Note: the PDK is modified. The flow below ran on IHP SG13G2 with a modified .lib file, in which the cells' delays, pin capacitances and power were randomly rescaled. The results are therefore not those of the original IHP SG13G2. The other PDK files (.lef, .gds, wire RC) are unchanged.

File: src/rtl/frog_motion_if.sv
// Bundles the frame tick, buttons, hazard input and sprite-facing outputs of frog_motion.
// The master modport drives stimulus, and frog_motion sits on the slave side.
interface frog_motion_if;
    logic       frame_tick;
    logic       btn_up;
    logic       btn_down;
    logic       btn_left;
    logic       btn_right;
    logic       kill;
    logic [9:0] frog_x;
    logic [9:0] frog_y;
    logic [1:0] facing;
    logic       hopping;
    logic       dead;
    logic       hop_done;
    logic       fwd_hop;

    modport master (
        output frame_tick, btn_up, btn_down, btn_left, btn_right, kill,
        input  frog_x, frog_y, facing, hopping, dead, hop_done, fwd_hop
    );

    modport slave (
        input  frame_tick, btn_up, btn_down, btn_left, btn_right, kill,
        output frog_x, frog_y, facing, hopping, dead, hop_done, fwd_hop
    );
endinterface

File: src/rtl/frog_motion.sv
// Frog movement controller: button edges become animated grid hops, with death hold and respawn.
// Define FROG_HOP_QUEUE_EN to buffer one button edge that arrives while a hop is running.
module frog_motion #(
    parameter int GRID        = 32,
    parameter int HOP_FRAMES  = 8,
    parameter int FIELD_W     = 640,
    parameter int FIELD_H     = 480,
    parameter int START_X     = 304,
    parameter int START_Y     = 448,
    parameter int DEAD_FRAMES = 30
) (
    input  logic          clk,
    input  logic          rst_n,
    frog_motion_if.slave  bus
);
    typedef enum logic [1:0] {S_IDLE, S_HOP, S_DEAD} state_e;
    typedef enum logic [1:0] {DIR_UP = 2'b00, DIR_DOWN = 2'b01, DIR_LEFT = 2'b10, DIR_RIGHT = 2'b11} dir_e;

    localparam int          CW      = $clog2(HOP_FRAMES + 1);
    localparam int          DW      = $clog2(DEAD_FRAMES + 1);
    localparam logic [9:0]  STEP_V  = 10'(GRID / HOP_FRAMES);
    localparam logic [10:0] GRID_W  = 11'(GRID);
    localparam logic [10:0] X_LIM   = 11'(FIELD_W - GRID);
    localparam logic [10:0] Y_LIM   = 11'(FIELD_H - GRID);

    state_e          state_q, state_d;
    dir_e            facing_q, facing_d, hop_dir_q, hop_dir_d, pend_dir_q, pend_dir_d;
    logic            pend_vld_q, pend_vld_d;
    logic [9:0]      x_q, x_d, y_q, y_d;
    logic [CW-1:0]   cnt_q, cnt_d;
    logic [DW-1:0]   dcnt_q, dcnt_d;
    logic [3:0]      btn_prev_q;
    logic            hopping_q, hopping_d, dead_q, dead_d;
    logic            hop_done_q, hop_done_d, fwd_hop_q, fwd_hop_d;
`ifdef FROG_HOP_QUEUE_EN
    dir_e            q_dir_q, q_dir_d;
    logic            q_vld_q, q_vld_d;
`endif

    logic [3:0] btn_now, rise;
    logic       edge_vld, in_bounds;
    dir_e       edge_dir;

    assign btn_now  = {bus.btn_up, bus.btn_down, bus.btn_left, bus.btn_right};
    assign rise     = btn_now & ~btn_prev_q;
    assign edge_vld = |rise;

    // Simultaneous edges resolve up > down > left > right.
    always_comb begin
        edge_dir = DIR_RIGHT;
        if (rise[3])      edge_dir = DIR_UP;
        else if (rise[2]) edge_dir = DIR_DOWN;
        else if (rise[1]) edge_dir = DIR_LEFT;
    end

    always_comb begin
        in_bounds = 1'b0;
        case (pend_dir_q)
            DIR_UP:    in_bounds = {1'b0, y_q} >= GRID_W;
            DIR_DOWN:  in_bounds = {1'b0, y_q} + GRID_W <= Y_LIM;
            DIR_LEFT:  in_bounds = {1'b0, x_q} >= GRID_W;
            DIR_RIGHT: in_bounds = {1'b0, x_q} + GRID_W <= X_LIM;
            default:   in_bounds = 1'b0;
        endcase
    end

    // NOTE: every signal written here gets a default first, so no path can leave one unassigned and infer a latch.
    always_comb begin
        state_d    = state_q;
        facing_d   = facing_q;
        hop_dir_d  = hop_dir_q;
        pend_dir_d = pend_dir_q;
        pend_vld_d = pend_vld_q;
        x_d        = x_q;
        y_d        = y_q;
        cnt_d      = cnt_q;
        dcnt_d     = dcnt_q;
        hop_done_d = 1'b0;
        fwd_hop_d  = 1'b0;
`ifdef FROG_HOP_QUEUE_EN
        q_dir_d    = q_dir_q;
        q_vld_d    = q_vld_q;
`endif
        case (state_q)
            S_IDLE: begin
                if (bus.frame_tick && pend_vld_q) begin
                    facing_d   = pend_dir_q;
                    pend_vld_d = 1'b0;
                    if (in_bounds) begin
                        state_d   = S_HOP;
                        hop_dir_d = pend_dir_q;
                        cnt_d     = CW'(HOP_FRAMES);
                    end
                end
                if (edge_vld) begin
                    pend_vld_d = 1'b1;
                    pend_dir_d = edge_dir;
                end
            end
            S_HOP: begin
`ifdef FROG_HOP_QUEUE_EN
                if (edge_vld) begin
                    q_vld_d = 1'b1;
                    q_dir_d = edge_dir;
                end
`endif
                if (bus.frame_tick) begin
                    case (hop_dir_q)
                        DIR_UP:    y_d = y_q - STEP_V;
                        DIR_DOWN:  y_d = y_q + STEP_V;
                        DIR_LEFT:  x_d = x_q - STEP_V;
                        default:   x_d = x_q + STEP_V;
                    endcase
                    cnt_d = cnt_q - CW'(1);
                    if (cnt_q == CW'(1)) begin
                        state_d    = S_IDLE;
                        hop_done_d = 1'b1;
                        fwd_hop_d  = (hop_dir_q == DIR_UP);
`ifdef FROG_HOP_QUEUE_EN
                        pend_vld_d = q_vld_q || edge_vld;
                        pend_dir_d = edge_vld ? edge_dir : q_dir_q;
                        q_vld_d    = 1'b0;
`endif
                    end
                end
            end
            S_DEAD: begin
                if (bus.frame_tick) begin
                    dcnt_d = dcnt_q - DW'(1);
                    if (dcnt_q == DW'(1)) begin
                        state_d  = S_IDLE;
                        x_d      = 10'(START_X);
                        y_d      = 10'(START_Y);
                        facing_d = DIR_UP;
                    end
                end
            end
            default: state_d = S_IDLE;
        endcase

        // Kill outranks everything, including a completing tick: position and facing freeze.
        if (bus.kill && state_q != S_DEAD) begin
            state_d    = S_DEAD;
            dcnt_d     = DW'(DEAD_FRAMES);
            pend_vld_d = 1'b0;
            facing_d   = facing_q;
            x_d        = x_q;
            y_d        = y_q;
            hop_done_d = 1'b0;
            fwd_hop_d  = 1'b0;
`ifdef FROG_HOP_QUEUE_EN
            q_vld_d    = 1'b0;
`endif
        end

        hopping_d = (state_d == S_HOP);
        dead_d    = (state_d == S_DEAD);
    end

    // NOTE: sequential state uses non-blocking assignments so every flop samples pre-edge values.
    always_ff @(posedge clk or negedge rst_n) begin
        if (!rst_n) begin
            state_q    <= S_IDLE;
            facing_q   <= DIR_UP;
            hop_dir_q  <= DIR_UP;
            pend_dir_q <= DIR_UP;
            pend_vld_q <= 1'b0;
            x_q        <= 10'(START_X);
            y_q        <= 10'(START_Y);
            cnt_q      <= '0;
            dcnt_q     <= '0;
            btn_prev_q <= '0;
            hopping_q  <= 1'b0;
            dead_q     <= 1'b0;
            hop_done_q <= 1'b0;
            fwd_hop_q  <= 1'b0;
        end else begin
            state_q    <= state_d;
            facing_q   <= facing_d;
            hop_dir_q  <= hop_dir_d;
            pend_dir_q <= pend_dir_d;
            pend_vld_q <= pend_vld_d;
            x_q        <= x_d;
            y_q        <= y_d;
            cnt_q      <= cnt_d;
            dcnt_q     <= dcnt_d;
            btn_prev_q <= btn_now;
            hopping_q  <= hopping_d;
            dead_q     <= dead_d;
            hop_done_q <= hop_done_d;
            fwd_hop_q  <= fwd_hop_d;
        end
    end

`ifdef FROG_HOP_QUEUE_EN
    always_ff @(posedge clk or negedge rst_n) begin
        if (!rst_n) begin
            q_dir_q <= DIR_UP;
            q_vld_q <= 1'b0;
        end else begin
            q_dir_q <= q_dir_d;
            q_vld_q <= q_vld_d;
        end
    end
`endif

    assign bus.frog_x   = x_q;
    assign bus.frog_y   = y_q;
    assign bus.facing   = facing_q;
    assign bus.hopping  = hopping_q;
    assign bus.dead     = dead_q;
    assign bus.hop_done = hop_done_q;
    assign bus.fwd_hop  = fwd_hop_q;
endmodule

File: src/flat_wrapper.sv
// flat-port wrapper written by rule: the top's interface ports become plain ports
module frog_motion_flat 
#(
    parameter int GRID        = 32,
    parameter int HOP_FRAMES  = 8,
    parameter int FIELD_W     = 640,
    parameter int FIELD_H     = 480,
    parameter int START_X     = 304,
    parameter int START_Y     = 448,
    parameter int DEAD_FRAMES = 30
)
  (clk, rst_n, bus_frame_tick, bus_btn_up, bus_btn_down, bus_btn_left, bus_btn_right, bus_kill, bus_frog_x, bus_frog_y, bus_facing, bus_hopping, bus_dead, bus_hop_done, bus_fwd_hop);
  frog_motion_if bus_i ();
  input  logic clk;
  input  logic rst_n;
  input wire logic [$bits(bus_i.frame_tick)-1:0] bus_frame_tick;
  input wire logic [$bits(bus_i.btn_up)-1:0] bus_btn_up;
  input wire logic [$bits(bus_i.btn_down)-1:0] bus_btn_down;
  input wire logic [$bits(bus_i.btn_left)-1:0] bus_btn_left;
  input wire logic [$bits(bus_i.btn_right)-1:0] bus_btn_right;
  input wire logic [$bits(bus_i.kill)-1:0] bus_kill;
  output wire logic [$bits(bus_i.frog_x)-1:0] bus_frog_x;
  output wire logic [$bits(bus_i.frog_y)-1:0] bus_frog_y;
  output wire logic [$bits(bus_i.facing)-1:0] bus_facing;
  output wire logic [$bits(bus_i.hopping)-1:0] bus_hopping;
  output wire logic [$bits(bus_i.dead)-1:0] bus_dead;
  output wire logic [$bits(bus_i.hop_done)-1:0] bus_hop_done;
  output wire logic [$bits(bus_i.fwd_hop)-1:0] bus_fwd_hop;
  assign bus_i.frame_tick = bus_frame_tick;
  assign bus_i.btn_up = bus_btn_up;
  assign bus_i.btn_down = bus_btn_down;
  assign bus_i.btn_left = bus_btn_left;
  assign bus_i.btn_right = bus_btn_right;
  assign bus_i.kill = bus_kill;
  assign bus_frog_x = bus_i.frog_x;
  assign bus_frog_y = bus_i.frog_y;
  assign bus_facing = bus_i.facing;
  assign bus_hopping = bus_i.hopping;
  assign bus_dead = bus_i.dead;
  assign bus_hop_done = bus_i.hop_done;
  assign bus_fwd_hop = bus_i.fwd_hop;
  frog_motion #(.GRID(GRID), .HOP_FRAMES(HOP_FRAMES), .FIELD_W(FIELD_W), .FIELD_H(FIELD_H), .START_X(START_X), .START_Y(START_Y), .DEAD_FRAMES(DEAD_FRAMES)) u_core (.clk(clk), .rst_n(rst_n), .bus(bus_i));
endmodule
File: config.mk
export PLATFORM = ihp-sg13g2
export DESIGN_NAME = frog_motion_flat
export DESIGN_NICKNAME = d
export VERILOG_FILES = /design/src/rtl/frog_motion_if.sv /design/src/rtl/frog_motion.sv /design/src/flat_wrapper.sv
export SDC_FILE = /design/constraint.sdc
export NUM_CORES = 1
export LEC_CHECK = 0
export ABC_AREA = 1
export BUFFER_PORTS_ARGS = -buffer_cell sg13g2_buf_2
export CAP_MARGIN = 5
export CORE_ASPECT_RATIO = 1.2
export CORE_MARGIN = 30
export CORE_UTILIZATION = 30
export CTS_CLUSTER_SIZE = 4
export DETAILED_ROUTE_END_ITERATION = 8
export GPL_ROUTABILITY_DRIVEN = 0
export HOLD_SLACK_MARGIN = 0.1
export LIB_FILES = /design/modified/sg13g2_stdcell_typ_1p20V_25C.lib
export PLACE_DENSITY = 0.52
export SYNTH_ARGS = -nofsm -noshare
export SYNTH_HDL_FRONTEND = slang
export SYNTH_SLANG_ARGS = --single-unit
File: constraint.sdc
create_clock -name clk -period 0.9 [get_ports clk]
set_input_delay 0.135 -clock clk [delete_from_list [all_inputs] [get_ports clk]]
set_output_delay 0.135 -clock clk [all_outputs]
set_load 0.02 [all_outputs]
File: ihp-sg13g2_excerpts/config.mk
# Excerpt of ihp-sg13g2/config.mk
# A value set with ?= is a default, which the design's own settings replace.
export DONT_USE_CELLS += \
sg13g2_lgcp_1 \
sg13g2_sighold \
sg13g2_slgcp_1 \
sg13g2_dfrbp_2
export IO_PLACER_V ?= Metal2
export IO_PLACER_H ?= Metal3
export CORE_MARGIN ?= 17.5
export PLACE_DENSITY ?= 0.65
export MIN_ROUTING_LAYER    ?= Metal2
export MAX_ROUTING_LAYER    ?= Metal5
File: ihp-sg13g2_excerpts/tech.lef
# Excerpt of ihp-sg13g2/lef/sg13g2_tech.lef
LAYER Metal1
  TYPE ROUTING ;
  DIRECTION HORIZONTAL ;
  PITCH 0.42 ;
  WIDTH 0.16 ;
END Metal1
LAYER Metal2
  TYPE ROUTING ;
  DIRECTION VERTICAL ;
  PITCH 0.48 ;
  WIDTH 0.20 ;
END Metal2
LAYER Metal3
  TYPE ROUTING ;
  DIRECTION HORIZONTAL ;
  PITCH 0.42 ;
  WIDTH 0.20 ;
END Metal3
LAYER Metal4
  TYPE ROUTING ;
  DIRECTION VERTICAL ;
  PITCH 0.48 ;
  WIDTH 0.20 ;
END Metal4
LAYER Metal5
  TYPE ROUTING ;
  DIRECTION HORIZONTAL ;
  PITCH 0.42 ;
  WIDTH 0.20 ;
END Metal5
# Excerpt of ihp-sg13g2/lef/sg13g2_stdcell.lef
SITE CoreSite
  CLASS CORE ;
  SIZE 0.48 BY 3.78 ;
END CoreSite
File: ihp-sg13g2_excerpts/setRC.tcl
# Excerpt of ihp-sg13g2/setRC.tcl
# Resistance in kohm and capacitance in pF, per um of wire. Final timing uses extracted values instead.
set_layer_rc -layer Metal2 -resistance 2.53519E-03 -capacitance 1.69121E-04
set_layer_rc -layer Metal3 -resistance 1.54329E-03 -capacitance 1.82832E-04
set_layer_rc -layer Metal4 -resistance 6.31424E-04 -capacitance 1.66454E-04
set_layer_rc -layer Metal5 -resistance 6.84051E-04 -capacitance 8.57431E-05
set_wire_rc -signal -resistance 2.07259E-03 -capacitance 1.73072E-04
set_wire_rc -clock -resistance 2.48603E-03 -capacitance 1.44812E-04
File: ihp-sg13g2_excerpts/modified/cells.lib
/* modified .lib: these are not the original PDK's values */
/* Excerpt of the modified library that the flow read. Cells: for some kinds of gate, the type with
   the most total area after synthesis of run 1. It also covers part of the worst setup path after
   layout of run 1. Delay tables are given for some arcs of that path, cut to the rows and columns
   near its slews and loads. Where several tables fit an arc's edges, the slowest sets its delay;
   tables that set no delay on this path are left out. The other tables are samples, cut to their
   first index points. Everything else is left out. */
/* /design/modified/sg13g2_stdcell_typ_1p20V_25C.lib (modified) */
library (sg13g2_stdcell_typ_1p20V_25C) {
  delay_model : table_lookup;
  capacitive_load_unit (1,pf);
  leakage_power_unit : "1pW";
  time_unit : "1ns";
  voltage_unit : "1V";
  nom_voltage : 1.2;
  power_lut_template (POWER_7x7ds1) {
    variable_1 : input_transition_time;
    variable_2 : total_output_net_capacitance;
  }
  lu_table_template (TIMING_DELAY_7x7ds1) {
    variable_1 : input_net_transition;
    variable_2 : total_output_net_capacitance;
  }
  power_lut_template (passive_POWER_7x1ds1) {
    variable_1 : input_transition_time;
  }
  cell (sg13g2_a21o_1) {
    area : 12.7008;
    cell_leakage_power : 220.031;
    pin (X) {
      direction : "output";
      function : "((A1*A2)+B1)";
      timing () {
        related_pin : "A2";
        timing_sense : positive_unate;
        timing_type : combinational;
        when : "!B1";
        cell_rise (TIMING_DELAY_7x7ds1) {
          index_1 ("0.0186, 0.0966");
          index_2 ("0.001, 0.0234");
          values ( \
            "0.0677527, 0.124222", \
            "0.0943288, 0.151138" \
          );
        }
      }
    }
    pin (A1) {
      direction : "input";
      capacitance : 0.00375026;
      rise_capacitance : 0.00373977;
      fall_capacitance : 0.00376076;
    }
    pin (A2) {
      direction : "input";
      capacitance : 0.00387413;
      rise_capacitance : 0.00393492;
      fall_capacitance : 0.00381333;
    }
    pin (B1) {
      direction : "input";
      capacitance : 0.00363165;
      rise_capacitance : 0.00372042;
      fall_capacitance : 0.00354289;
    }
  }
  cell (sg13g2_buf_1) {
    area : 7.2576;
    cell_leakage_power : 123.555;
    pin (X) {
      direction : "output";
      function : "A";
    }
    pin (A) {
      direction : "input";
      capacitance : 0.00346299;
      rise_capacitance : 0.00350788;
      fall_capacitance : 0.0034181;
    }
  }
  cell (sg13g2_buf_2) {
    area : 9.072;
    pin (X) {
      direction : "output";
      function : "A";
      timing () {
        related_pin : "A";
        timing_sense : positive_unate;
        timing_type : combinational;
        cell_rise (TIMING_DELAY_7x7ds1) {
          index_1 ("0.0186, 0.0966, 0.174");
          index_2 ("0.001, 0.0468");
          values ( \
            "0.0285948, 0.064363", \
            "0.0476893, 0.0840087", \
            "0.0600438, 0.0971188" \
          );
        }
      }
    }
    pin (A) {
      direction : "input";
      capacitance : 0.00400747;
      rise_capacitance : 0.00407439;
      fall_capacitance : 0.00394055;
    }
  }
  cell (sg13g2_dfrbpq_1) {
    area : 48.9888;
    cell_leakage_power : 689.197;
    pin (Q) {
      direction : "output";
      function : "IQ";
    }
    pin (CLK) {
      direction : "input";
      capacitance : 0.00332362;
      rise_capacitance : 0.00356322;
      fall_capacitance : 0.00304408;
      internal_power () {
        rise_power (passive_POWER_7x1ds1) {
          index_1 ("0.0186, 0.0966");
          values ( \
            "0.0119305, 0.0115133" \
          );
        }
      }
    }
    pin (D) {
      direction : "input";
      capacitance : 0.00170354;
      rise_capacitance : 0.00169144;
      fall_capacitance : 0.00171566;
    }
    pin (RESET_B) {
      direction : "input";
      capacitance : 0.00610399;
      rise_capacitance : 0.00611591;
      fall_capacitance : 0.00609406;
    }
    ff (IQ,IQN) {
      clear : "RESET_B'";
      clocked_on : "CLK";
      next_state : "D";
    }
  }
  cell (sg13g2_dfrbpq_2) {
    area : 50.8032;
    pin (Q) {
      direction : "output";
      function : "IQ";
      timing () {
        related_pin : "CLK";
        timing_sense : non_unate;
        timing_type : rising_edge;
        cell_rise (TIMING_DELAY_7x7ds1) {
          index_1 ("0.0186, 0.0966, 0.174");
          index_2 ("0.001, 0.0468");
          values ( \
            "0.155755, 0.222498", \
            "0.190676, 0.25741", \
            "0.214565, 0.281284" \
          );
        }
      }
    }
    pin (CLK) {
      direction : "input";
      capacitance : 0.00333487;
      rise_capacitance : 0.00357488;
      fall_capacitance : 0.00305485;
    }
    pin (D) {
      direction : "input";
      capacitance : 0.00170794;
      rise_capacitance : 0.001696;
      fall_capacitance : 0.00171989;
    }
    pin (RESET_B) {
      direction : "input";
      capacitance : 0.00615686;
      rise_capacitance : 0.0061693;
      fall_capacitance : 0.00614651;
    }
    ff (IQ,IQN) {
      clear : "RESET_B'";
      clocked_on : "CLK";
      next_state : "D";
    }
  }
  cell (sg13g2_inv_1) {
    area : 5.4432;
    cell_leakage_power : 59.223;
    pin (Y) {
      direction : "output";
      function : "!(A)";
      internal_power () {
        related_pin : "A";
        rise_power (POWER_7x7ds1) {
          index_1 ("0.0186, 0.0966");
          index_2 ("0.001, 0.0234, 0.039");
          values ( \
            "0.00188278, 0.00242114, 0.00241373", \
            "0.00188222, 0.00212145, 0.00221651" \
          );
        }
      }
    }
    pin (A) {
      direction : "input";
      capacitance : 0.00329757;
      rise_capacitance : 0.00335708;
      fall_capacitance : 0.00323807;
    }
  }
  cell (sg13g2_inv_4) {
    area : 10.8864;
    pin (Y) {
      direction : "output";
      function : "!(A)";
      timing () {
        related_pin : "A";
        timing_sense : negative_unate;
        timing_type : combinational;
        cell_fall (TIMING_DELAY_7x7ds1) {
          index_1 ("0.0186, 0.0966, 0.174");
          index_2 ("0.001, 0.0936, 0.156");
          values ( \
            "0.0104093, 0.0461532, 0.0684435", \
            "0.0204674, 0.0753133, 0.0995622", \
            "0.0255577, 0.0970413, 0.125675" \
          );
        }
      }
    }
    pin (A) {
      direction : "input";
      capacitance : 0.0129043;
      rise_capacitance : 0.0131356;
      fall_capacitance : 0.0126728;
    }
  }
  cell (sg13g2_nand2_1) {
    area : 7.2576;
    cell_leakage_power : 151.117;
    pin (Y) {
      direction : "output";
      function : "!(A*B)";
      internal_power () {
        related_pin : "B";
        rise_power (POWER_7x7ds1) {
          index_1 ("0.0186, 0.0966");
          index_2 ("0.001, 0.0234, 0.039");
          values ( \
            "0.00224424, 0.00241398, 0.00238558", \
            "0.00206872, 0.00225736, 0.00226334" \
          );
        }
      }
    }
    pin (A) {
      direction : "input";
      capacitance : 0.00366513;
      rise_capacitance : 0.0037181;
      fall_capacitance : 0.00361216;
    }
    pin (B) {
      direction : "input";
      capacitance : 0.00378221;
      rise_capacitance : 0.00393196;
      fall_capacitance : 0.00363245;
    }
  }
  cell (sg13g2_nand2_2) {
    area : 10.8864;
    pin (Y) {
      direction : "output";
      function : "!(A*B)";
      timing () {
        related_pin : "A";
        timing_sense : negative_unate;
        timing_type : combinational;
        cell_rise (TIMING_DELAY_7x7ds1) {
          index_1 ("0.0186, 0.0966");
          index_2 ("0.001, 0.0468, 0.078");
          values ( \
            "0.0110402, 0.0468143, 0.0702356", \
            "0.0210448, 0.0698501, 0.0940842" \
          );
        }
      }
    }
    pin (A) {
      direction : "input";
      capacitance : 0.00710136;
      rise_capacitance : 0.00721896;
      fall_capacitance : 0.00698377;
    }
    pin (B) {
      direction : "input";
      capacitance : 0.00725568;
      rise_capacitance : 0.00755943;
      fall_capacitance : 0.00695192;
    }
  }
  cell (sg13g2_nor2_1) {
    area : 7.2576;
    cell_leakage_power : 87.8989;
    pin (Y) {
      direction : "output";
      function : "!(A+B)";
    }
    pin (A) {
      direction : "input";
      capacitance : 0.00316231;
      rise_capacitance : 0.00313267;
      fall_capacitance : 0.00319195;
    }
    pin (B) {
      direction : "input";
      capacitance : 0.00303582;
      rise_capacitance : 0.00311248;
      fall_capacitance : 0.00295915;
    }
  }
  cell (sg13g2_nor2_2) {
    area : 10.8864;
    pin (Y) {
      direction : "output";
      function : "!(A+B)";
      timing () {
        related_pin : "B";
        timing_sense : negative_unate;
        timing_type : combinational;
        cell_rise (TIMING_DELAY_7x7ds1) {
          index_1 ("0.0186, 0.0966");
          index_2 ("0.001, 0.0234, 0.039");
          values ( \
            "0.0223638, 0.0715084, 0.104382", \
            "0.0371411, 0.0959342, 0.129546" \
          );
        }
      }
    }
    pin (A) {
      direction : "input";
      capacitance : 0.00603545;
      rise_capacitance : 0.0059879;
      fall_capacitance : 0.006083;
    }
    pin (B) {
      direction : "input";
      capacitance : 0.00582849;
      rise_capacitance : 0.00598116;
      fall_capacitance : 0.00567581;
    }
  }
  cell (sg13g2_o21ai_1) {
    area : 9.072;
    cell_leakage_power : 257.079;
    pin (Y) {
      direction : "output";
      function : "!((A1+A2)*B1)";
      timing () {
        related_pin : "B1";
        timing_sense : negative_unate;
        timing_type : combinational;
        when : "(!A1 * A2)";
        cell_rise (TIMING_DELAY_7x7ds1) {
          index_1 ("0.0186, 0.0966, 0.174");
          index_2 ("0.001, 0.0234, 0.039");
          values ( \
            "0.0191342, 0.07582, 0.11399", \
            "0.0364942, 0.107497, 0.146497", \
            "0.045634, 0.133918, 0.176113" \
          );
        }
      }
    }
    pin (A1) {
      direction : "input";
      capacitance : 0.00354013;
      rise_capacitance : 0.00363739;
      fall_capacitance : 0.00344287;
    }
    pin (A2) {
      direction : "input";
      capacitance : 0.00350763;
      rise_capacitance : 0.00370392;
      fall_capacitance : 0.00331134;
    }
    pin (B1) {
      direction : "input";
      capacitance : 0.00337011;
      rise_capacitance : 0.0034646;
      fall_capacitance : 0.00327562;
    }
  }
  cell (sg13g2_tielo) {
    area : 7.2576;
    cell_leakage_power : 75.7809;
    pin (L_LO) {
      direction : "output";
      function : "0";
    }
  }
  cell (sg13g2_xnor2_1) {
    area : 14.5152;
    cell_leakage_power : 200.61;
    pin (Y) {
      direction : "output";
      function : "!(A^B)";
      timing () {
        related_pin : "A";
        timing_sense : non_unate;
        timing_type : combinational;
        cell_rise (TIMING_DELAY_7x7ds1) {
          index_1 ("0.0186, 0.0966, 0.174");
          index_2 ("0.001, 0.0234");
          values ( \
            "0.0369893, 0.126762", \
            "0.0557177, 0.148636", \
            "0.0673521, 0.16753" \
          );
        }
      }
    }
    pin (A) {
      direction : "input";
      capacitance : 0.00781429;
      rise_capacitance : 0.00786042;
      fall_capacitance : 0.00776815;
    }
    pin (B) {
      direction : "input";
      capacitance : 0.00707275;
      rise_capacitance : 0.00710236;
      fall_capacitance : 0.00704314;
    }
  }
}
# results with the modified .lib
The excerpt's cells in the synthesized netlist of run 1
Instances and area: dfrbpq_1 (count 40, area of all instances 1959.6 um^2); nand2_1 (count 96, area of all instances 696.7 um^2); inv_1 (count 49, area of all instances 266.7 um^2); o21ai_1 (count 27, area of all instances 244.9 um^2); xnor2_1 (count 10, area of all instances 145.2 um^2); nor2_1 (count 12, area of all instances 87.1 um^2); nand2_2 (count 4, area of all instances 43.5 um^2); a21o_1 (count 3, area of all instances 38.1 um^2); inv_4 (count 3, area of all instances 32.7 um^2); nor2_2 (count 3, area of all instances 32.7 um^2); buf_1 (count 4, area of all instances 29.0 um^2); tielo (count 1, area of all instances 7.3 um^2); types not in the excerpt (9) (count 76, area of all instances 731.2 um^2); total (count 328, area of all instances 4314.6 um^2).

Worst setup path after layout of run 1, arc by arc
With extracted wires. A load is pins plus wire; the timer also models wire resistance, so a delay can differ from the table's value at that load.

Kind: reg-to-reg. Launch clock arrival: 0.1197 ns.

Arc by arc: dfrbpq_2 (arc CLK->Q, edge in and out rise->rise, input wire delay 0.0000 ns, input transition 0.0227 ns, fanout 2, output load 0.0186 pF, arc delay 0.1831 ns, output arrival 0.3028 ns); inv_4 (arc A->Y, edge in and out rise->fall, input wire delay 0.0002 ns, input transition 0.0467 ns, fanout 3, output load 0.0189 pF, arc delay 0.0222 ns, output arrival 0.3252 ns); nand2_2 (arc A->Y, edge in and out fall->rise, input wire delay 0.0002 ns, input transition 0.0156 ns, fanout 3, output load 0.0230 pF, arc delay 0.0275 ns, output arrival 0.3529 ns); buf_1 (arc A->X, edge in and out rise->rise, input wire delay 0.0001 ns, input transition 0.0331 ns, fanout 2, output load 0.0153 pF, arc delay 0.0498 ns, output arrival 0.4028 ns); a21o_1 (arc A2->X, edge in and out rise->rise, input wire delay 0.0002 ns, input transition 0.0358 ns, fanout 1, output load 0.0054 pF, arc delay 0.0848 ns, output arrival 0.4878 ns); nand3_1 (arc C->Y, edge in and out rise->fall, input wire delay 0.0000 ns, input transition 0.0293 ns, fanout 2, output load 0.0154 pF, arc delay 0.0797 ns, output arrival 0.5675 ns); nor2b_2 (arc A->Y, edge in and out fall->rise, input wire delay 0.0002 ns, input transition 0.0784 ns, fanout 3, output load 0.0167 pF, arc delay 0.0698 ns, output arrival 0.6376 ns); inv_2 (arc A->Y, edge in and out rise->fall, input wire delay 0.0002 ns, input transition 0.0658 ns, fanout 2, output load 0.0116 pF, arc delay 0.0282 ns, output arrival 0.6660 ns); nor2_2 (arc B->Y, edge in and out fall->rise, input wire delay 0.0001 ns, input transition 0.0197 ns, fanout 1, output load 0.0045 pF, arc delay 0.0303 ns, output arrival 0.6963 ns); buf_2 (arc A->X, edge in and out rise->rise, input wire delay 0.0000 ns, input transition 0.0259 ns, fanout 7, output load 0.0404 pF, arc delay 0.0608 ns, output arrival 0.7571 ns); nand3_1 (arc A->Y, edge in and out rise->fall, input wire delay 0.0003 ns, input transition 0.0465 ns, fanout 1, output load 0.0063 pF, arc delay 0.0466 ns, output arrival 0.8040 ns); o21ai_1 (arc B1->Y, edge in and out fall->rise, input wire delay 0.0001 ns, input transition 0.0418 ns, fanout 1, output load 0.0046 pF, arc delay 0.0339 ns, output arrival 0.8380 ns).

Arrival time: 0.8381 ns. Required time: 0.9042 ns. Setup slack: 0.0661 ns.

# results with the modified .lib
==> metrics.md, run 1 <==
| Metric | Value |
|---|---|
| Required time of the critical path | `0.90 ns` |
| Cell Chain, Critical Path | `inv_4, nand2_2, buf_1, a21o_1, nand3_1, nor2b_2, inv_2, nor2_2, buf_2, nand3_1, o21ai_1` |
| H-tree Lvls | `3` |
| CTS buffer count | `9` |
| Peak VDD IR | `around 19 mV` |
| Synth Warn # | `1` |
| Setup Crit Path Kind | `reg -> reg` |
| Synth top area share | `between 40% and 50%` |
| Drt wl/cell | `21.2 um` |
| Status | `complete, no violations` |
| First-pass GRT wire length | `14.1 mm` |
| Worst-Skew Late Latency | `~0.12 ns` |
| Setup violators final | `0` |
| Highest clock rate | `between 1000 and 1500 MHz` |
| Dpl hpwl | `roughly 7.0 mm` |
| Final Max Slew Viols | `0` |
| LEAKAGE | `approximately 740 nW` |
| Mapped cell area | `0.00431 mm^2` |
| Synth area leaders | `dfrbpq_1, nand2_1, nand3_1` |
| Worst path bufs/invs | `4` |
| Full die area | `between 0.03 and 0.04 mm^2` |
| Port bufs | `29` |
| Power density cells | `roughly 1600 mW/mm^2` |
| Setup crit start | `u_core.state_q[0]` |
| Yosys reg bits | `40` |
| Clock root buffer | `buf_4` |
| Endpoints failing hold | `0` |
| Relative slew margins | `between 90 and 100%` |
| DRC Markers | `0` |
| Final WL | `around 8.8 mm` |
| Core ar. | `between 0.01 and 0.015 mm^2` |
| I/O pins | `34` |
| Worst R2R Start | `u_core.state_q[0]` |
| Critical hold path startpoint | `bus_kill` |
| Hold Slack | `approximately 0.14 ns` |
| Die height | `around 190 um` |
| HP Class | `in -> reg` |
| Area Overhead vs Synth | `19.1%` |
| Post-synthesis cell type count | `21` |
| Initial Util | `30.8%` |
| Total track usage | `approximately 3.9%` |
| Final min period | `about 0.83 ns` |
| Die W | `~170 um` |
| Top cell family by delay on the critical path | `simple AND/OR/NAND/NOR gates` |
| Final #Nets | `420` |
| Area post-placement | `about 0.0048 mm^2` |
| CP Launch Type | `register` |
| Layout cell share with drive strength beyond 1 | `between 10% and 20%` |
| Period utilization | `approximately 90%` |
| Initial antenna violation count | `0` |
| Critical path peak fanout | `7` |
| Max clock buf depth | `2` |
| Commonest cells after routing, fill and taps aside | `nand2_1, inv_1, nand3_1` |
| Antenna diodes | `0` |
| Post-Syn Instances | `approximately 330` |
| Crit end category | `register` |
| Antenna viol nets, final | `0` |
| Worst Skew | `0.00484 ns` |
| CTS tree | `built` |
| Setup_tns | `0 ns` |
| Clock sink count | `40` |
| Area leader, netlist | `dfrbpq_1` |
| Vias in the first global route | `~2,300` |
| Slowest CP cell | `dfrbpq_2` |
| Via count | `between 2,000 and 2,500` |
| Reported max-cap violation count | `0` |
| Most common cell on crit path | `nand3_1` |
| Final Cell Area | `around 0.0051 mm^2` |
| Standard-cell rows | `34` |
| DR pass1 iterations | `4` |
| # Taps | `0` |
| Crit path largest cell delay | `~0.18 ns` |
| Register area share after synthesis | `a little under half` |
| Least-Margin Pin Slew | `between 0.1 and 0.15 ns` |
| Commonest non-fill, non-tap cell in the layout | `nand2_1` |
| RSZ-0062 raised after global routing | `false` |
| Largest net degree at the start of global routing | `9` |
| Critical Path AT | `around 0.84 ns` |
| Max-fanout violation count | `0` |
| DRT iter0 DRCs | `75` |
| Gr ovfl total | `0` |
| Syn_area_per_cell | `~13 um^2` |
| Clock slew at reported path FFs | `about 0.020 ns` |
| Via density | `between 5 and 6` |
[where the power goes]
group / switching [W] / total, W / internal [W]
logic: 0.00190 / 0.00326 / 0.00136
clock network: 0.000515 / 0.00104 / 0.000520
registers: 0.000309 / 0.00377 / 0.00347
[synthesized netlist by cell type]
| master | number |
|---|---|
| buf_1 | 4 |
| nand2b_1 | 10 |
| nand4_1 | 11 |
| nand3_1 | 40 |
| nor3_1 | 3 |
| dfrbpq_1 | 40 |
| inv_4 | 3 |
| inv_2 | 3 |
| nand3b_1 | 4 |
| nor2_2 | 3 |
| nand2_1 | 96 |
| nor2b_2 | 2 |
| o21ai_1 | 27 |
| nor2_1 | 12 |
| a21o_1 | 3 |
| a221oi_1 | 1 |
| nor2b_1 | 2 |
| nand2_2 | 4 |
| tielo | 1 |
| xnor2_1 | 10 |
| inv_1 | 49 |
[state kept, by name, indices dropped and copies added (netlist names), 2 cells and up]
name               cells
u_core.bus.frog_x      8
u_core.bus.frog_y      8
u_core.dcnt_q          5
u_core.btn_prev_q      4
u_core.cnt_q           4
u_core.bus.facing      2
u_core.hop_dir_q       2
u_core.pend_dir_q      2
[worst paths after layout]
check	end	slack (ns)	cells after the start
max reg2reg	u_core.bus.frog_x[3]	0.07	11
min reg2reg	u_core.cnt_q[2]	0.24	2
max	u_core.bus.frog_x[3]	0.07	11
max in group asynchronous	u_core.bus.frog_x[5]	0.52	3
min in group asynchronous	u_core.pend_vld_q	0.18	1
min	u_core.bus.hop_done	0.14	2
[logic make-up after synthesis]
| group | count (synthesis) | share of synthesized area, % |
|---|---|---|
| AOI/OAI and AO/OA | 31 | 6.90 |
| and+or+nand+nor | 187 | 36.0 |
| other | 1 | 0.168 |
| xor gates and xnor gates | 10 | 3.36 |
| buffers and inverters | 59 | 8.12 |
| DFF | 40 | 45.4 |
[per-layer routing]
| metal | up-vias | routed length (um) | GRT usage (%) |
|---|---|---|---|
| Metal5 | - | 0 | 0 |
| Metal4 | 0 | 147 | 0.292 |
| Metal3 | 31 | 3820 | 5.94 |
| Metal2 | 956 | 4860 | 9.76 |
| Metal1 | 1253 | - | - |
[what timing repair did]
action                                 CTS  global route
setup endpoints to repair                0            18
gates resized for setup                  0             8
setup buffers                            0            10
hold buffers                             4             0
endpoints found under the hold margin    4             0
[stage by stage]
stage               setup slack [ns]  total power (W)  util [%]  std cells
global route                 0.00310          0.00860      36.7        417
detailed placement            0.0244          0.00698      34.3        387
finish                        0.0661          0.00807      36.7        417
global placement              0.0495          0.00694      34.3        387
floorplan                    0.00459          0.00595         -        331
CTS                           0.0132          0.00806      36.0        407
[final cells by class]
cell class / count / area (um^2)
clock buffers: 9 / 131
clock inverters: 7 / 38.1
fillers: 968 / 8860
inverters: 55 / 323
multi-input cells: 228 / 2010
flip-flops and latches: 40 / 1970
tie cells: 4 / 29.0
repair buffers: 74 / 640
Note: power is estimated with default switching activity, not from simulation.
==> inputs of run 2 (changes only) <==
- PLACE_DENSITY: 0.52 -> default
- PLACE_DENSITY_LB_ADDON: default -> 0.2
- SLEW_MARGIN: default -> 20
# results with the modified .lib
==> run 2 against run 1 <==
First-iteration DRC count is 8.0% higher. Cell area is 0.46% higher. Via count hardly changed. Setup slack better by 0.0020 ns. Critical path type unchanged. Critical endpoint is now u_core.bus.frog_x[9].
==> metrics.md, run 2 (synthesis gave the netlist of run 1 again) <==
| Metric | Value |
|---|---|
| CTS buffer count | `9 (unchanged)` |
| Status | `complete, no violations` |
| Clock sink count | `40 (unchanged)` |
| DR pass1 iterations | `4 (unchanged)` |
| Layout fillers | `974 (+0.62%)` |
| Most common cell on crit path | `nand2_1` |
| Gr ovfl total | `0 (unchanged)` |
| Least-Margin Pin Slew | `0.142 ns (-0.00512 ns)` |
| Final Max Slew Viols | `0 (unchanged)` |
| Initial Util | `30.8% (unchanged)` |
| Switching power | `0.00277 W (+1.8%)` |
| Drt wl/cell | `21.9 um (+3.7%)` |
| Layout cell share with drive strength beyond 1 | `16.8% (unchanged)` |
| Relative slew margins | `94.3% (+0.20 points)` |
| Internal Power | `0.00538 W (+0.67%)` |
| Top cell family by delay on the critical path | `simple AND/OR/NAND/NOR gates` |
| Final min period | `0.832 ns (-0.00202 ns)` |
| Power share of the clock group | `12.8% (about the same)` |
| Port bufs | `29 (unchanged)` |
| Vias in the first global route | `2,343 (+1.0%)` |
| # Taps | `0 (unchanged)` |
| DRT iter0 DRCs | `81 (+8.0%)` |
| Worst Skew | `0.00625 ns (+0.00141 ns)` |
| Clock slew at reported path FFs | `0.02 ns (about the same)` |
| Endpoints failing hold | `0 (unchanged)` |
| Antenna diodes | `0 (unchanged)` |
| Metal4 WL | `78 um (-47%)` |
| Slowest CP cell | `dfrbpq_2` |
| Power density cells | `1580 mW/mm^2 (+0.59%)` |
| Final #Nets | `420 (unchanged)` |
| Cell Chain, Critical Path | `inv_4, nand2_2, inv_4, nand4_1, nand2_1, nand3_1, nor2b_2, buf_2, nand2_1, inv_1, nand2_1, nand2_1, inv_1, nor2_1` |
| Via count | `2,242 (+0.089%)` |
| Worst-Skew Late Latency | `0.12 ns (about the same)` |
| Non-Filler Instances | `417 (unchanged)` |
| Crit path largest cell delay | `0.18 ns (about the same)` |
| Hold Slack | `0.139 ns (+0.00218 ns)` |
| Sw Share | `34.0% (+0.25 points)` |
| CP Launch Type | `register` |
| Largest net degree at the start of global routing | `9 (unchanged)` |
| Setup Crit Path Kind | `reg -> reg` |
| Reported max-cap violation count | `0 (unchanged)` |
| Die W | `169 um (unchanged)` |
| HP Class | `in -> reg` |
| Max clock buf depth | `2 (unchanged)` |
| H-tree Lvls | `3 (unchanged)` |
| Total track usage | `3.99% (+0.098 points)` |
| First-pass GRT wire length | `14.6 mm (+3.1%)` |
| CTS tree | `built` |
| Final WL | `9.15 mm (+3.7%)` |
| Period utilization | `92.4% (-0.22 points)` |
| LEAKAGE | `742 nW (-0.12%)` |
| Clock root buffer | `buf_4` |
| Core ar. | `0.0140 mm^2 (unchanged)` |
| Initial antenna violation count | `0 (unchanged)` |
| Highest clock rate | `1200 MHz (+0.24%)` |
| Critical path peak fanout | `7 (unchanged)` |
| Crit end category | `register` |
| DRC Markers | `0 (unchanged)` |
| Seq pwr share | `46.4% (-0.4 points)` |
| Required time of the critical path | `0.91 ns (about the same)` |
| Placed Instances | `389 (+0.52%)` |
| Metal2 wire length | `5.27 mm (+8.6%)` |
| Power share of the combinational group | `40.8% (+0.4 points)` |
| Standard-cell rows | `34 (unchanged)` |
| Setup violators final | `0 (unchanged)` |
| Max-fanout violation count | `0 (unchanged)` |
| Metal3 routed WL | `3.80 mm (-0.58%)` |
| Full die area | `0.0324 mm^2 (unchanged)` |
| Die height | `191 um (unchanged)` |
| Area Overhead vs Synth | `19.7%` |
| Critical Path AT | `0.85 ns (about the same)` |
| Commonest cells after routing, fill and taps aside | `nand2_1, inv_1, nand3_1` |
| I/O pins | `34 (unchanged)` |
| Commonest non-fill, non-tap cell in the layout | `nand2_1` |
| Peak VDD IR | `20.8 mV (+10%)` |
| Dpl hpwl | `7.20 mm (+2.3%)` |
| Via density | `5.38 (about the same)` |
| Worst path bufs/invs | `5 (+1)` |
| Antenna viol nets, final | `0 (unchanged)` |
[run 2: what timing repair did]
item	CTS	global route
hold endpoints to repair	4	0
setup buffers	0	8
setup endpoints to repair	1	18
gates resized for setup	2	11
hold buffers	4	0
pin swaps	0	4
[run 2: final timing paths]
path	slack, ns	start	cells past startpoint	end
setup / recovery	0.07	u_core.state_q[0]	14	u_core.bus.frog_x[9]
hold / removal	0.14	bus_kill	2	u_core.bus.hop_done
setup reg to reg	0.07	u_core.state_q[0]	14	u_core.bus.frog_x[9]
hold reg to reg	0.24	u_core.cnt_q[2]	2	u_core.cnt_q[2]
max in group asynchronous	0.55	rst_n	2	u_core.bus.frog_x[8]
min in group asynchronous	0.24	rst_n	2	u_core.hop_dir_q[1]
[run 2: routing by layer]
| layer | GRT usage, % | part of all wire [%] |
|---|---|---|
| Metal3 | 6.02 | 42 |
| Metal5 | 0 | 0 |
| Metal2 | 10.4 | 58 |
| Metal4 | 0 | 0.85 |
[run 2: layout make-up]
cell class                 count  area [um^2]  area share, %
timing repair buffer          74          657           12.7
multi-input combinational    228         2020           39.1
inverter                      55          321           6.22
clock buffer                   9          131           2.53
tie                            4         29.0          0.562
clock inverter                 7         38.1          0.738
sequential                    40         1970           38.1
[run 2: power by group through the flow]
| stage | Combinational, W | Clock, W | Sequential [W] |
|---|---|---|---|
| 2_1_floorplan | 0.00204 | 0 | 0.00391 |
| 3_3_place_gp | 0.00320 | 0 | 0.00380 |
| 3_5_place_dp | 0.00322 | 0 | 0.00380 |
| 4_1_cts | 0.00325 | 0.00107 | 0.00379 |
| 5_1_grt | 0.00371 | 0.00115 | 0.00385 |
| 6_report | 0.00332 | 0.00104 | 0.00379 |
[run 2: per-stage QoR]
stage	utilization (%)	setup slack [ns]	power, W	area [um^2]	TNS [ns]
global route	36.9	-0.00579	0.00871	5160	-0.00985
finish	36.9	0.0681	0.00815	5160	0
global placement	34.4	-0.0176	0.00699	4810	-0.0176
floorplan	-	0.00459	0.00595	4340	0
CTS	36.1	0.00325	0.00812	5050	0
detailed placement	34.4	-0.0135	0.00702	4810	-0.0135
==> inputs of run 3 (changes only) <==
- BUFFER_PORTS_ARGS: -buffer_cell sg13g2_buf_2 -> -buffer_cell sg13g2_buf_1
# results with the modified .lib
==> run 3 against run 2 <==
Die area unchanged. Clock skew decreased by 0.0025 ns. Combinational power is 3% lower. Critical path depth decreased by 3. Global-route usage about the same. Utilization shrank 0.41 points. Sequential power about the same. Setup slack worse by 0.0055 ns. Largest power group unchanged.
==> metrics.md, run 3 (synthesis gave the netlist of run 1 again) <==
| Metric | Value |
|---|---|
| Clock root buffer | `buf_4` |
| Max clock buf depth | `2 (unchanged)` |
| Core ar. | `0.0140 mm^2 (unchanged)` |
| Final WL | `9.12 mm (-0.37%)` |
| RSZ-0062 raised after global routing | `true` |
| Vias in the first global route | `2,185 (-6.7%)` |
| CTS buffer count | `9 (unchanged)` |
| Via count | `2,256 (+0.62%)` |
| First-pass GRT wire length | `14.2 mm (-2.8%)` |
| Largest net degree at the start of global routing | `9 (unchanged)` |
| Initial antenna violation count | `0 (unchanged)` |
| Power density cells | `1580 mW/mm^2 (about the same)` |
| Dpl hpwl | `7.22 mm (+0.36%)` |
| Critical path peak fanout | `7 (unchanged)` |
| Setup violators final | `0 (unchanged)` |
| Clock slew at reported path FFs | `0.03 ns (about the same)` |
| Via density | `5.40 (+0.38%)` |
| Least-Margin Pin Slew | `0.138 ns (-0.00465 ns)` |
| Reported max-cap violation count | `0 (unchanged)` |
| Critical hold path startpoint | `bus_kill` |
| Highest clock rate | `1190 MHz (-0.66%)` |
| Endpoints failing hold | `0 (unchanged)` |
| Status | `complete, no violations` |
| Metal4 Resource Use GR | `0% (unchanged)` |
| LEAKAGE | `749 nW (+1.0%)` |
| Setup_tns | `0 ns (unchanged)` |
| Crit end category | `register` |
| Die height | `191 um (unchanged)` |
| Required time of the critical path | `0.92 ns (about the same)` |
| CTS tree | `built` |
| Metal2 Use GR | `10.6% (+0.24 points)` |
| I/O pins | `34 (unchanged)` |
| DRT iter0 DRCs | `97 (+20%)` |
| Max-fanout violation count | `0 (unchanged)` |
| Commonest non-fill, non-tap cell in the layout | `nand2_1` |
| H-tree Lvls | `3 (unchanged)` |
| GR peak layer | `Metal2` |
| Gr ovfl total | `0 (unchanged)` |
| Peak VDD IR | `11.1 mV (-46%)` |
| Final #Nets | `421 (+0.24%)` |
| Relative slew margins | `94.5% (+0.19 points)` |
| Placed Instances | `387 (-0.51%)` |
| DR pass1 iterations | `4 (unchanged)` |
| Setup Crit Path Kind | `reg -> reg` |
| DRC Markers | `0 (unchanged)` |
| # Taps | `0 (unchanged)` |
| Hold Slack | `0.148 ns (+0.00924 ns)` |
| Setup ws final | `0.0626 ns (-0.00552 ns)` |
| Final Max Slew Viols | `0 (unchanged)` |
| Area Overhead vs Synth | `18.3%` |
| Drt wl/cell | `21.8 um (-0.61%)` |
| Total track usage | `3.95% (-0.034 points)` |
| Final min period | `0.837 ns (+0.00552 ns)` |
| Commonest cells after routing, fill and taps aside | `nand2_1, buf_1, inv_1` |
| Standard-cell rows | `34 (unchanged)` |
| Worst slack, placed | `0.00543 ns (+0.0190 ns)` |
| Worst R2R Start | `u_core.state_q[0]` |
| HP Class | `in -> reg` |
| Layout fillers | `955 (-2.0%)` |
| Layout cell share with drive strength beyond 1 | `9.33% (-7.5 points)` |
| Total power | `0.00806 W (-1.1%)` |
| Worst-Skew Late Latency | `0.12 ns (about the same)` |
| Antenna viol nets, final | `0 (unchanged)` |
| Non-Filler Instances | `418 (+0.24%)` |
| Worst Skew | `0.00376 ns (-0.00249 ns)` |
| Metal3 GRT Util | `5.72% (-0.30 points)` |
| CP Launch Type | `register` |
| Period utilization | `93.0% (+0.61 points)` |
| Setup crit start | `u_core.state_q[0]` |
| Full die area | `0.0324 mm^2 (unchanged)` |
| Critical Path AT | `0.85 ns (about the same)` |
| Die W | `169 um (unchanged)` |
| Initial Util | `30.8% (unchanged)` |
| Antenna diodes | `0 (unchanged)` |
| Clock sink count | `40 (unchanged)` |
| Port bufs | `29 (unchanged)` |
[run 3: worst paths after layout]
path                       depth (start not counted)  slack, ns                    to
min                                                2       0.15   u_core.bus.hop_done
min reg2reg                                        2       0.24       u_core.cnt_q[2]
max reg2reg                                       11       0.06  u_core.bus.frog_y[9]
min in group asynchronous                          1       0.24      u_core.dcnt_q[0]
max                                               11       0.06  u_core.bus.frog_y[9]
max in group asynchronous                          2       0.50  u_core.bus.frog_y[2]
[run 3: where the power goes]
| group | internal, W | total [W] | switching, W |
|---|---|---|---|
| clock network | 0.000520 | 0.00106 | 0.000538 |
| registers | 0.00346 | 0.00378 | 0.000313 |
| logic | 0.00130 | 0.00323 | 0.00193 |
| total | 0.00528 | 0.00806 | 0.00278 |
[run 3: per-stage QoR]
stage	util, %	instance area (um^2)
floorplan	-	4340
global route	36.5	5110
CTS	35.7	5000
global placement	34.0	4760
finish	36.5	5110
detailed placement	34.0	4760
[run 3: cell type report]
cell class	count	area, um^2	share of cell area (%)
timing repair buffer	75	601	11.8
clock inverter	7	38.1	0.746
tie	4	29.0	0.569
inverter	55	321	6.29
sequential	40	1970	38.5
multi-input combinational	228	2020	39.6
clock buffer	9	131	2.56
[run 3: what timing repair did]
action,CTS,global route
hold endpoints to repair,4,0
pin swaps,0,2
hold buffers,4,0
setup buffers,0,11
resized for setup,1,9
setup endpoints to repair,1,17
[run 3: metal layers]
layer   wire length (um)  vias to the layer above
Metal3              3650                       48
Metal4               185                        2
Metal2              5270                      951
Metal1                 -                     1255
Metal5                 6                        -
[run 3: worst max-delay path, cell delays in order, from the launching register on]
cell and delay [ns]:
dfrbpq_2 0.19, inv_4 0.02, nand2_2 0.04, inv_4 0.03
nand4_1 0.06, nand2_1 0.03, nand3_1 0.07, nor2b_2 0.06
buf_1 0.09, nand3_1 0.05, nand2_1 0.02, nor2b_1 0.06
